[src/rtl/axi_s_chk_data_pkg.sv]
// Shared types and constants for the AXI-Stream pattern checker.
// Also used by the frame generator for its LFSR seed and taps.
package axi_s_chk_data_pkg;

  localparam int FRAME_CNT_W = 32;
  localparam int ERR_CNT_W   = 16;

  localparam logic [3:0]  KEEP_ALL  = 4'hF;
  localparam logic [15:0] LFSR_SEED = 16'hACE1;
  // Right-shift Fibonacci form of taps 16,14,13,11
  localparam logic [15:0] LFSR_TAPS = 16'h002D;

  typedef enum logic [1:0] {
    S_HUNT,
    S_SYNC,
    S_CHECK
  } state_e;

  function automatic logic [31:0] keep_mask(
    input logic [3:0] k
  );
    return {{8{k[3]}}, {8{k[2]}},
            {8{k[1]}}, {8{k[0]}}};
  endfunction

endpackage

[src/rtl/axi_s_chk_data_lfsr16.sv]
// 16-bit Fibonacci LFSR, advances when enabled.
// Shared with the generator for randomised valid.
module lfsr16
  import axi_s_chk_data_pkg::*;
(
  input  logic        i_clk,
  input  logic        i_rst_n,
  input  logic        i_en,
  output logic [15:0] o_state
);

  logic [15:0] state_q;

  always_ff @(posedge i_clk or negedge i_rst_n) begin
    if (!i_rst_n) begin
      state_q <= LFSR_SEED;
    end else if (i_en) begin
      state_q <= {^(state_q & LFSR_TAPS),
                  state_q[15:1]};
    end
  end

  assign o_state = state_q;

endmodule

[src/rtl/axi_s_chk_data.sv]
// AXI-Stream incrementing-word checker with frame/error
// counters, lock flag and optional LFSR ready throttling.
module axi_s_chk_data
  import axi_s_chk_data_pkg::*;
#(
  parameter logic [3:0] P_KEEP        = 4'b1111,
  parameter int         P_FRAME_LEN   = 16,
  parameter int         P_LOCK_FRAMES = 4,
  parameter int         P_READY_MODE  = 0
) (
  input  logic                   i_clk,
  input  logic                   i_rst_n,
  input  logic [31:0]            i_axi_s_data,
  input  logic [3:0]             i_axi_s_keep,
  input  logic                   i_axi_s_last,
  input  logic                   i_axi_s_valid,
  output logic                   o_axi_s_ready,
  output logic [FRAME_CNT_W-1:0] o_frame_cnt,
  output logic [ERR_CNT_W-1:0]   o_err_cnt,
  output logic                   o_err_pulse,
  output logic                   o_err_sticky,
  output logic                   o_locked
);

  localparam int IW = $clog2(P_FRAME_LEN);
  localparam int RW = $clog2(P_LOCK_FRAMES + 1);
  localparam logic [IW-1:0] IDX_MAX =
    IW'(P_FRAME_LEN - 1);
  localparam logic [RW-1:0] RUN_MAX =
    RW'(P_LOCK_FRAMES);

  state_e                 state_q, state_d;
  logic [31:0]            exp_q;
  logic [IW-1:0]          idx_q;
  logic                   bad_q;
  logic [RW-1:0]          run_q;
  logic [FRAME_CNT_W-1:0] frame_cnt_q;
  logic [ERR_CNT_W-1:0]   err_cnt_q;
  logic                   pulse_q;
  logic                   sticky_q;
  logic                   locked_q;
  logic                   rdy_en_q;
  logic [15:0]            lfsr;
  logic                   unused_lfsr;

  lfsr16 u_lfsr (
    .i_clk   (i_clk),
    .i_rst_n (i_rst_n),
    .i_en    (1'b1),
    .o_state (lfsr)
  );

  assign unused_lfsr = ^lfsr[15:1];

  assign o_axi_s_ready = rdy_en_q &
    ((P_READY_MODE == 0) | lfsr[0]);

  logic          xfer, active, in_sync, at_max;
  logic [IW-1:0] cur_idx;
  logic [31:0]   mask;
  logic          data_bad, keep_bad, len_bad;
  logic          frame_bad;

  assign xfer    = i_axi_s_valid & o_axi_s_ready;
  assign active  = xfer & (state_q != S_HUNT);
  assign in_sync = (state_q == S_SYNC);
  // The seeding beat is always index 0 of its frame
  assign cur_idx = in_sync ? '0 : idx_q;
  assign at_max  = (cur_idx == IDX_MAX);
  assign mask    = i_axi_s_last ?
    keep_mask(P_KEEP) : '1;
  assign data_bad = !in_sync &&
    |((i_axi_s_data ^ exp_q) & mask);
  assign keep_bad = i_axi_s_keep !=
    (i_axi_s_last ? P_KEEP : KEEP_ALL);
  assign len_bad  = i_axi_s_last ? !at_max : at_max;
  assign frame_bad = bad_q | data_bad |
    keep_bad | len_bad;

  always_comb begin
    state_d = state_q;
    unique case (state_q)
      S_HUNT:  if (xfer && i_axi_s_last)
                 state_d = S_SYNC;
      S_SYNC:  if (xfer) state_d = S_CHECK;
      S_CHECK: state_d = S_CHECK;
      default: state_d = S_HUNT;
    endcase
  end

  always_ff @(posedge i_clk or negedge i_rst_n) begin
    if (!i_rst_n) state_q <= S_HUNT;
    else          state_q <= state_d;
  end

  always_ff @(posedge i_clk or negedge i_rst_n) begin
    if (!i_rst_n) begin
      exp_q       <= '0;
      idx_q       <= '0;
      bad_q       <= 1'b0;
      run_q       <= '0;
      frame_cnt_q <= '0;
      err_cnt_q   <= '0;
      pulse_q     <= 1'b0;
      sticky_q    <= 1'b0;
      locked_q    <= 1'b0;
      rdy_en_q    <= 1'b0;
    end else begin
      rdy_en_q <= 1'b1;
      pulse_q  <= 1'b0;
      if (active) begin
        // Reseed on mismatch so one bad word costs one frame
        exp_q <= (in_sync | data_bad) ?
          i_axi_s_data + 32'd1 : exp_q + 32'd1;
        if (i_axi_s_last) begin
          idx_q       <= '0;
          bad_q       <= 1'b0;
          frame_cnt_q <= frame_cnt_q +
            FRAME_CNT_W'(1);
          if (frame_bad) begin
            if (err_cnt_q != '1)
              err_cnt_q <= err_cnt_q + ERR_CNT_W'(1);
            pulse_q  <= 1'b1;
            sticky_q <= 1'b1;
            run_q    <= '0;
            locked_q <= 1'b0;
          end else begin
            if (run_q != RUN_MAX)
              run_q <= run_q + RW'(1);
            if (run_q >= RUN_MAX - RW'(1))
              locked_q <= 1'b1;
          end
        end else begin
          idx_q <= at_max ? cur_idx : cur_idx + IW'(1);
          bad_q <= frame_bad;
        end
      end
    end
  end

  assign o_frame_cnt  = frame_cnt_q;
  assign o_err_cnt    = err_cnt_q;
  assign o_err_pulse  = pulse_q;
  assign o_err_sticky = sticky_q;
  assign o_locked     = locked_q;

endmodule

[config.mk]
export PLATFORM = asap7
export DESIGN_NAME = axi_s_chk_data
export DESIGN_NICKNAME = d
export VERILOG_FILES = /design/src/rtl/axi_s_chk_data_pkg.sv /design/src/rtl/axi_s_chk_data_lfsr16.sv /design/src/rtl/axi_s_chk_data.sv
export SDC_FILE = /design/constraint.sdc
export NUM_CORES = 1
export LEC_CHECK = 0
export ABC_AREA = 0
export BUFFER_PORTS_ARGS = -buffer_cell BUFx4_ASAP7_75t_R
export CAP_MARGIN = 20
export CORE_ASPECT_RATIO = 0.9
export CORE_MARGIN = 1.2
export CORE_UTILIZATION = 58
export CORNER = TC
export DETAILED_ROUTE_END_ITERATION = 8
export PLACE_DENSITY = 0.81
export REMOVE_ABC_BUFFERS = 1
export SYNTH_ARGS = -nofsm -noshare
export SYNTH_HDL_FRONTEND = slang
export SYNTH_SLANG_ARGS = --single-unit
[constraint.sdc]
# times in ps, capacitances in fF
create_clock -name i_clk -period 480 [get_ports i_clk]
set_clock_uncertainty 5 [all_clocks]
set_input_delay 24 -clock i_clk [delete_from_list [all_inputs] [get_ports i_clk]]
set_output_delay 24 -clock i_clk [all_outputs]
set_load 5 [all_outputs]
==> metrics, run 1 <==
failing checks negative hold slack; Post-DP Area between 90 and 100 sq um; GPL Wtd Cong 0.549; area share of fa/ha/maj cells after synthesis 0%; final std cell area, no fill between 90 and 100 sq um; Static Leakage 70.8 nW; most common cell after layout, fill and taps aside BUFx4; Min Clock Period, post-route about 400 ps; xor-xnor portion of the synthesized cell area 18.9%; post-synth cell types 29; Synth Instances about 520; Initial Util between 50% and 60%; Placed Instances ~770; first-pass GRT wire length around 2300 microns; simple logic cell fraction of the synthesized area roughly a fifth; routed via count ~5400; first drt pass iteration count 4; M3 WL 714 microns; Startpoint Class flop; clock tree buffer depth 2; vias in the first global route 5009; max cap viols 0; CTS Buf Count 9; H-tree Lvls 3; wire length per cell roughly 1.8 microns; fmax 2.52 GHz; hold slack -11.0 ps; Post-Route WL approximately 1400 microns; CTS resizes 0; setup TNS 0 ps; setup bufs post-CTS 0; most frequent cells in the layout BUFx4, TIEHIx1, DFFASRHQNx1, INVx1, XOR2x2; cell row count 40; period utilisation layout 82.7%; Post-DRT Antenna Nets 0; post-synthesis sequential area ratio 45.0%; share of cells above drive strength 1 about two fifths; Crit Path Class reg -> reg; Vias/cell ~6.7; synth warn 1; global route overflow 0; RR Startpoint o_err_cnt[3]; num ports around 90; status finished, violations left; PnR Total Power ~820 uW; TritonCTS clock tree done; Clock Sinks 94; Non-Filler Instances approximately 810; Arrival @ worst endpoint ~440 ps; Die ar. 198 sq um; Fin. Hold Viols 5; end of the critical path o_err_cnt[12]; FF+latch count, synth 94; Crit Reg-Reg Endpoint o_err_cnt[12]; fin. max-slew vios 0; CORE AREA 132 sq um; PortBufs between 90 and 100; Worst-Skew Late Latency around 67 ps; antenna cells 0; Horiz. Die Dim approximately 15 microns; Routed M4 length 159 microns; VDD IR max around 2.8 mV; critical path capture point type flop; top layer in use M5; CP required about 520 ps; GRT Util Overall around 9%; Die Y-Extent 13.5 microns; R2R depth 7; DR DRC count 0; root buf cell BUFx4; synthesized area 79.2 sq um; Routed M2 length between 500 and 600 microns; hpwl dp 1120 microns; mean area per synthesized cell roughly 0.15 sq um; ys flop type DFFASRHQNx1; complex-gate fraction of the synthesized area 10.9%; fillcell total ~630; # nets final 762; Crit Path Max Fanout 16; pwr dens ~8400 mW/mm^2; Hold Buf Count CTS 12; largest net degree at the start of global routing 95; RSZ-0062 raised after global routing false; Worst-Margin Slew around 270 ps; Worst-path clk slew around 28 ps; initial DRC count 127; area grow syn2layout 23.0%; largest family of logic cells by synthesized area simple AND/OR/NAND/NOR gates; Setup-failing EPs final 0; CP Launch Point o_err_cnt[3]; relative max-transition margin around 15%; asr flop ratio synth between 90% and 100%; Hold WC Path Type in -> async; worst reg-to-reg setup slack 83 ps
==> cells by family (layout without fill, tap and decap cells) <==
| logic type | after synthesis | count (layout) |
|---|---|---|
| compound gates | 80 | 80 |
| xor+xnor | 93 | 93 |
| buf+inv | 79 | 195 |
| flops | 94 | 94 |
| other cells | 1 | 95 |
| simple gates | 170 | 170 |
==> synth_stat cells, types with 6 or more instances <==
cell / number / share of area [%]
DFFASRHQNx1: 94 / 45
INVx1: 68 / 3.8
XOR2x2: 52 / 11
OA21x2: 38 / 4.9
XNOR2x2: 38 / 7.7
NAND2x1: 36 / 4.0
AND4x1: 24 / 3.1
NOR2x1: 21 / 2.3
OR3x1: 20 / 2.2
AND3x1: 19 / 2.1
AOI21x1: 19 / 2.8
OR4x1: 18 / 2.3
AND2x2: 15 / 1.7
AO21x1: 9 / 0.99
BUFx2: 8 / 0.74
OR2x2: 7 / 0.77
OAI21x1: 6 / 0.88
OR5x1: 6 / 0.88
==> area by class of cell <==
type / count / area [sq um] / share of cell area (%)
tie cells: 95 / 4.16 / 4.27
well taps: 80 / 2.33 / 2.39
repair buffers: 111 / 10.8 / 11.1
flip-flops and latches: 94 / 35.6 / 36.6
inverters: 68 / 2.97 / 3.05
clock inverters: 5 / 0.496 / 0.509
clock buffers: 11 / 1.30 / 1.33
multi-input cells: 343 / 39.7 / 40.7
==> where the power goes <==
group / switching [mW] / internal, mW
Combinational: 0.148 / 0.183
Clock: 0.0820 / 0.0557
Sequential: 0.0603 / 0.291
==> per-layer routing <==
layer	up-vias	track usage, %
M1	2026	-
M4	57	2.78
M2	2945	21.2
M7	-	0
M6	0	0
M3	362	17.7
M5	0	2.81
==> worst max-delay path: stages (launching register included) <==
cell         delay [ps]
DFFASRHQNx1          77
OR5x1                61
OR5x1                56
OR4x1                46
OA21x2               27
OA21x2               40
AND2x2               36
XNOR2x2              29
==> worst min-delay path by stage <==
stage                     slack (ps)              end  cells after the start
after floorplan                   -2            bad_q                      0
after global placement            50            bad_q                      1
final                            -11  o_frame_cnt[28]                      2
after global routing            0.03         exp_q[9]                      3
after CTS                        0.1        exp_q[31]                      3
after detailed placement          51            bad_q                      1
==> sequential cells by signal, summed over array words and instances (netlist names) <==
name,flops
o_err_cnt,16
o_locked,1
state_q,2
o_err_pulse,1
o_axi_s_ready,1
o_err_sticky,1
exp_q,32
idx_q,4
bad_q,1
run_q,3
o_frame_cnt,32
==> stage by stage <==
stage / worst slack (ps) / utilization [%]
after CTS: 85.2 / 73.2
final: 82.9 / 73.6
after global placement: 97.7 / 71.2
after global routing: 75.4 / 73.6
after floorplan: 52.3 / -
after detailed placement: 89.6 / 71.2
No activity file was read; power rests on OpenSTA's default activity.
==> inputs of run 2 (changes only) <==
- clock period: 480 -> 390 ps (I/O delays scaled with it)
==> metrics, run 2 (same netlist as run 1, synthesis figures left out) <==
Post-DRT Antenna Nets 0 (unchanged); H-tree Lvls 3 (unchanged); initial DRC count 162 (+28%); Comb power frac 42.0% (+1.6 points); fin. max-slew vios 0 (unchanged); vias in the first global route 5228 (+4.4%); Crit Path Class reg -> reg; Internal 684 uW (+29%); relative max-transition margin 21.9% (+6.9 points); max cap viols 0 (unchanged); Sequential Power Share 40.9% (-1.9 points); switching power 351 uW (+21%); Vias/cell 6.58 (-1.5%); VDD IR max 3.71 mV (+31%); Post-DP Area 95.3 sq um (+1.1%); Min Clock Period, post-route 372 ps (-24.7 ps); Initial Util 59.8% (unchanged); largest net degree at the start of global routing 95 (unchanged); Largest delay share family, worst path simple AND/OR/NAND/NOR gates; most common cell after layout, fill and taps aside BUFx4; Crit Path Max Fanout 12 (-4); Die Y-Extent 13.5 microns (unchanged); Static Leakage 73.6 nW (+4.0%); final std cell area, no fill 99.5 sq um (+2.1%); cell row count 40 (unchanged); Routed M2 length 541 microns (+4.0%); GPL Wtd Cong 0.566 (+3.1%); PortBufs 91 (unchanged); Worst-Margin Slew 250 ps (-21.9 ps); Arrival @ worst endpoint 419 ps (-23 ps); pwr dens 10400 mW/mm^2 (+24%); root buf cell BUFx4; sw frac 33.9% (-1.5 points); Fin. Hold Viols 0 (-5); Worst-path clk slew 25 ps (-3 ps); clock network power share 17.1% (+0.3 points); first-pass GRT wire length 2440 microns (+4.4%); Worst-Skew Late Latency 66 ps (about the same); global route overflow 0 (unchanged); first drt pass iteration count 5 (+1); critical path capture point type flop; wire length per cell 1.81 microns (+0.99%); Hold WC Path Type in -> reg; TritonCTS clock tree done; area grow syn2layout 25.6%; Crit-path slowest cell DFFASRHQNx1; Startpoint Class flop; setup bufs post-CTS 0 (unchanged); crit-path cells OR5x1 -> OR5x1 -> OR4x1 -> OA21x2 -> OA21x2 -> BUFx3 -> XNOR2x2; Horiz. Die Dim 14.7 microns (unchanged); Worst Path Buf+Inv 1 (+1); RSZ-0062 raised after global routing false; Finished Core Util 75.1% (+1.6 points); Setup-failing EPs final 0 (unchanged); period utilisation layout 95.5% (+13 points); CORE AREA 132 sq um (unchanged); most frequent cells in the layout BUFx4, TIEHIx1, DFFASRHQNx1, INVx1, XOR2x2; highest cell delay on the worst timing path 68 ps (-9 ps); M3 WL 760 microns (+6.4%); # nets final 786 (+3.1%); status completed; num ports 92 (unchanged); Routed M4 length 149 microns (-6.3%); CP required 436 ps (-89 ps); Clock Sinks 94 (unchanged); CTS Buf Count 9 (unchanged); Post-Route WL 1500 microns (+3.9%); hpwl dp 1140 microns (+1.9%); clock tree buffer depth 2 (unchanged); fmax 2.69 GHz (+6.6%); antenna cells 0 (unchanged); Die ar. 198 sq um (unchanged); routed via count 5463 (+1.4%); GRT Util Overall 9.44% (+0.42 points); share of cells above drive strength 1 40.8% (+1.9 points); DR DRC count 0 (unchanged)
[run 2: changes by cell type in the layout (fill, tap and decap cells not counted), sizes merged]
cell,change
BUF,+27
INV,-4
[run 2: metal layers]
| metal | track usage [%] | part of all wire, % |
|---|---|---|
| M2 | 20.9 | 36 |
| M3 | 19.4 | 51 |
| M4 | 3.50 | 9.9 |
| M5 | 2.50 | 3.5 |
| M6 | 0 | 0 |
| M7 | 0 | 0 |
[run 2: power by group through the flow]
stage	clock network (mW)	registers (mW)	logic, mW
after floorplan	0	0.429	0.321
after global routing	0.188	0.429	0.454
after detailed placement	0	0.431	0.427
after global placement	0	0.428	0.423
after CTS	0.180	0.423	0.434
final	0.177	0.423	0.435
[run 2: path summary, 6_finish.rpt]
path | from | slack, ps | depth (start not counted) | endpoint
worst max-delay path | o_err_cnt[2] | 18 | 7 | o_err_cnt[0]
worst min-delay path | i_axi_s_last | 4 | 4 | idx_q[3]
worst max register to register | o_err_cnt[2] | 18 | 7 | o_err_cnt[0]
worst min register to register | bad_q | 51 | 1 | bad_q
max in group asynchronous | i_rst_n | 301 | 3 | state_q[0]
min in group asynchronous | i_rst_n | 6 | 3 | o_frame_cnt[27]
[run 2: cell type report]
cell class | count | area, sq um
Clock inverter | 1 | 0.102
Clock buffer | 14 | 1.78
Fill cell | 637 | 32.9
Inverter | 68 | 2.97
Timing Repair Buffer | 135 | 12.8
Tap cell | 80 | 2.33
Sequential cell | 94 | 35.6
Tie cell | 95 | 4.16
Multi-Input combinational cell | 343 | 39.7
[run 2: stage by stage]
step	std cells	TNS, ps	setup WS, ps	power (mW)	hold slack (ps)
global placement	784	0	25.1	0.851	50.3
floorplan	600	-586	-37.7	0.750	-6.66
finish	830	0	17.6	1.04	3.77
CTS	822	0	17.9	1.04	0.0744
detailed placement	784	0	20.4	0.858	51.7
global route	830	0	9.39	1.07	-0.0346
[run 2: worst reg2reg max path: cells and delay by family (launching register included)]
| family | cells | stage delay [ps] |
|---|---|---|
| simple gates | 3 | 161 |
| buf+inv | 1 | 35 |
| compound gates | 2 | 60 |
| xor+xnor | 1 | 31 |
| flops | 1 | 68 |
[run 2: repair_timing]
item | in CTS | in global routing
endpoints found under the setup margin | 0 | 0
hold buffers | 23 | 8
hold endpoints to repair | 69 | 12
gates resized for setup | 0 | 0
==> inputs of run 3 (changes only) <==
- SKIP_CTS_REPAIR_TIMING: default -> 1
- SYNTH_HIERARCHICAL: default -> 1
- SYNTH_MINIMUM_KEEP_SIZE: default -> 0
==> metrics, run 3 <==
first drt pass iteration count 4 (-1); Initial Util 59.8% (unchanged); hold slack -5.71 ps (-9.48 ps); hpwl dp 1140 microns (unchanged); pwr dens 10400 mW/mm^2 (about the same); VDD IR max 3.71 mV (about the same); Startpoint Class flop; H-tree Lvls 3 (unchanged); root buf cell BUFx4; routed via count 5478 (+0.27%); vias in the first global route 5126 (-2.0%); critical path capture point type flop; failing checks negative hold slack; TritonCTS clock tree done; Crit Path Max Fanout 12 (unchanged); wire length per cell 1.80 microns (-0.67%); Hold WC Path Type in -> async; Post-synth top cells DFFASRHQNx1, INVx1, XOR2x2, OA21x2, XNOR2x2; synth warn 32 (+31); fin. max-slew vios 0 (unchanged); antenna cells 0 (unchanged); Post-Route WL 1490 microns (-0.67%); PortBufs 91 (unchanged); Horiz. Die Dim 14.7 microns (unchanged); setup TNS 0 ps (unchanged); global route overflow 0 (unchanged); area grow syn2layout 25.6% (unchanged); Sequential Power Share 40.8% (about the same); Worst-Margin Slew 240 ps (-9.79 ps); Fin. Hold Viols 9 (+9); post-synthesis sequential area ratio 45.0% (unchanged); Vias/cell 6.60 (+0.27%); post-synth top area share 45.0% (unchanged); most common cell after layout, fill and taps aside BUFx4; CTS Buf Count 9 (unchanged); clock tree buffer depth 2 (unchanged); switching power 352 uW (+0.14%); synth top area cells DFFASRHQNx1, XOR2x2, XNOR2x2; synthesized area 79.2 sq um (unchanged); Synth Instances 517 (unchanged); largest net degree at the start of global routing 95 (unchanged); most frequent cells in the layout BUFx4, TIEHIx1, DFFASRHQNx1, INVx1, XOR2x2; Arrival @ worst endpoint 420 ps (about the same); most common cell in the netlist DFFASRHQNx1; num ports 92 (unchanged); GPL Wtd Cong 0.566 (unchanged); Crit Path Class reg -> reg; Static Leakage 73.6 nW (unchanged); GRT Util Overall 9.30% (-0.14 points); RSZ-0062 raised after global routing false; Comb power frac 42.0% (about the same); Worst-path clk slew 28 ps (+2 ps); RR Startpoint o_err_cnt[2]; Internal 684 uW (about the same); Clock Sinks 94 (unchanged); period utilisation layout 95.8% (+0.30 points); FF+latch count, synth 94 (unchanged); max cap viols 0 (unchanged); Setup-failing EPs final 0 (unchanged); Worst-Skew Late Latency 66 ps (about the same); ys flop type DFFASRHQNx1; mean area per synthesized cell 0.153 sq um (unchanged); area leader, netlist DFFASRHQNx1; cell row count 40 (unchanged); initial DRC count 153 (-5.6%); DR DRC count 0 (unchanged); CP Launch Point o_err_cnt[2]; first-pass GRT wire length 2400 microns (-1.8%); Min Clock Period, post-route 374 ps (+1.16 ps); share of cells above drive strength 1 40.8% (unchanged); Post-DRT Antenna Nets 0 (unchanged); Finished Core Util 75.1% (unchanged); CORE AREA 132 sq um (unchanged); Die Y-Extent 13.5 microns (unchanged); post-synth cell types 29 (unchanged); CP required 436 ps (about the same); status finished, violations left; sw frac 34.0% (about the same); clock network power share 17.2% (about the same); Die ar. 198 sq um (unchanged); asr flop ratio synth 100% (unchanged); # nets final 786 (unchanged); relative max-transition margin 25.0% (+3.1 points); fmax 2.68 GHz (-0.31%)
==> run 3: cell counts after synthesis <==
No cell type changed its count.
==> run 3: through the flow <==
stage	power, mW	setup WS, ps	instances	hold WS (ps)	cell area (sq um)
5_1_grt	1.07	9.39	830	-1.15	99.5
3_3_place_gp	0.851	25.1	784	50.3	95.3
4_1_cts	1.03	17.9	799	-21.5	97.2
3_5_place_dp	0.858	20.4	784	51.7	95.3
6_report	1.04	16.5	830	-5.71	99.5
2_1_floorplan	0.750	-37.7	600	-6.66	82.4
==> run 3: metal layers <==
metal | up-vias | wire length (microns) | track usage [%]
M1 | 2072 | - | -
M2 | 3025 | 531 | 20.8
M3 | 325 | 757 | 18.8
M4 | 56 | 154 | 3.58
M5 | 0 | 50 | 2.62
M6 | 0 | 0 | 0
M7 | - | 0 | 0
==> run 3: cells by family (layout without fill, tap and decap cells) <==
logic type      count (synthesis)  in the layout  synth area share (%)
simple gates                  170            170                  20.4
flops                          94             94                  45.0
xor+xnor                       93             93                  18.9
compound gates                 80             80                  10.9
buf+inv                        79            218                  4.82
other cells                     1             95                0.0552
==> run 3: final cells by class <==
cell class                      instances  area [sq um]
Fill cell                             638          32.9
Tap cell                               80          2.33
Timing Repair Buffer                  135          12.8
Clock inverter                          1         0.102
Multi-Input combinational cell        343          39.7
Inverter                               68          2.97
Clock buffer                           14          1.78
Sequential cell                        94          35.6
Tie cell                               95          4.16
==> run 3: final timing paths <==
path / slack, ps / to / depth (start not counted)
max reg2reg: 16 / o_err_cnt[0] / 7
min reg2reg: 52 / o_err_sticky / 1
max in group asynchronous: 302 / o_frame_cnt[28] / 3
min: -6 / o_frame_cnt[19] / 2
max: 16 / o_err_cnt[0] / 7
min in group i_clk: 4 / exp_q[16] / 3
==> run 3: critical path, cell delays in order (launching register included) <==
cell and delay [ps]:
DFFASRHQNx1 68, OR5x1 57, OR5x1 57, OR4x1 46
OA21x2 27, OA21x2 34, BUFx3 35, XNOR2x2 30
==> run 3: power groups by stage <==
stage / logic [mW] / clock network [mW] / registers (mW)
after detailed placement: 0.427 / 0 / 0.431
after CTS: 0.430 / 0.180 / 0.423
after floorplan: 0.321 / 0 / 0.429
final: 0.435 / 0.178 / 0.423
after global placement: 0.423 / 0 / 0.428
after global routing: 0.454 / 0.188 / 0.429
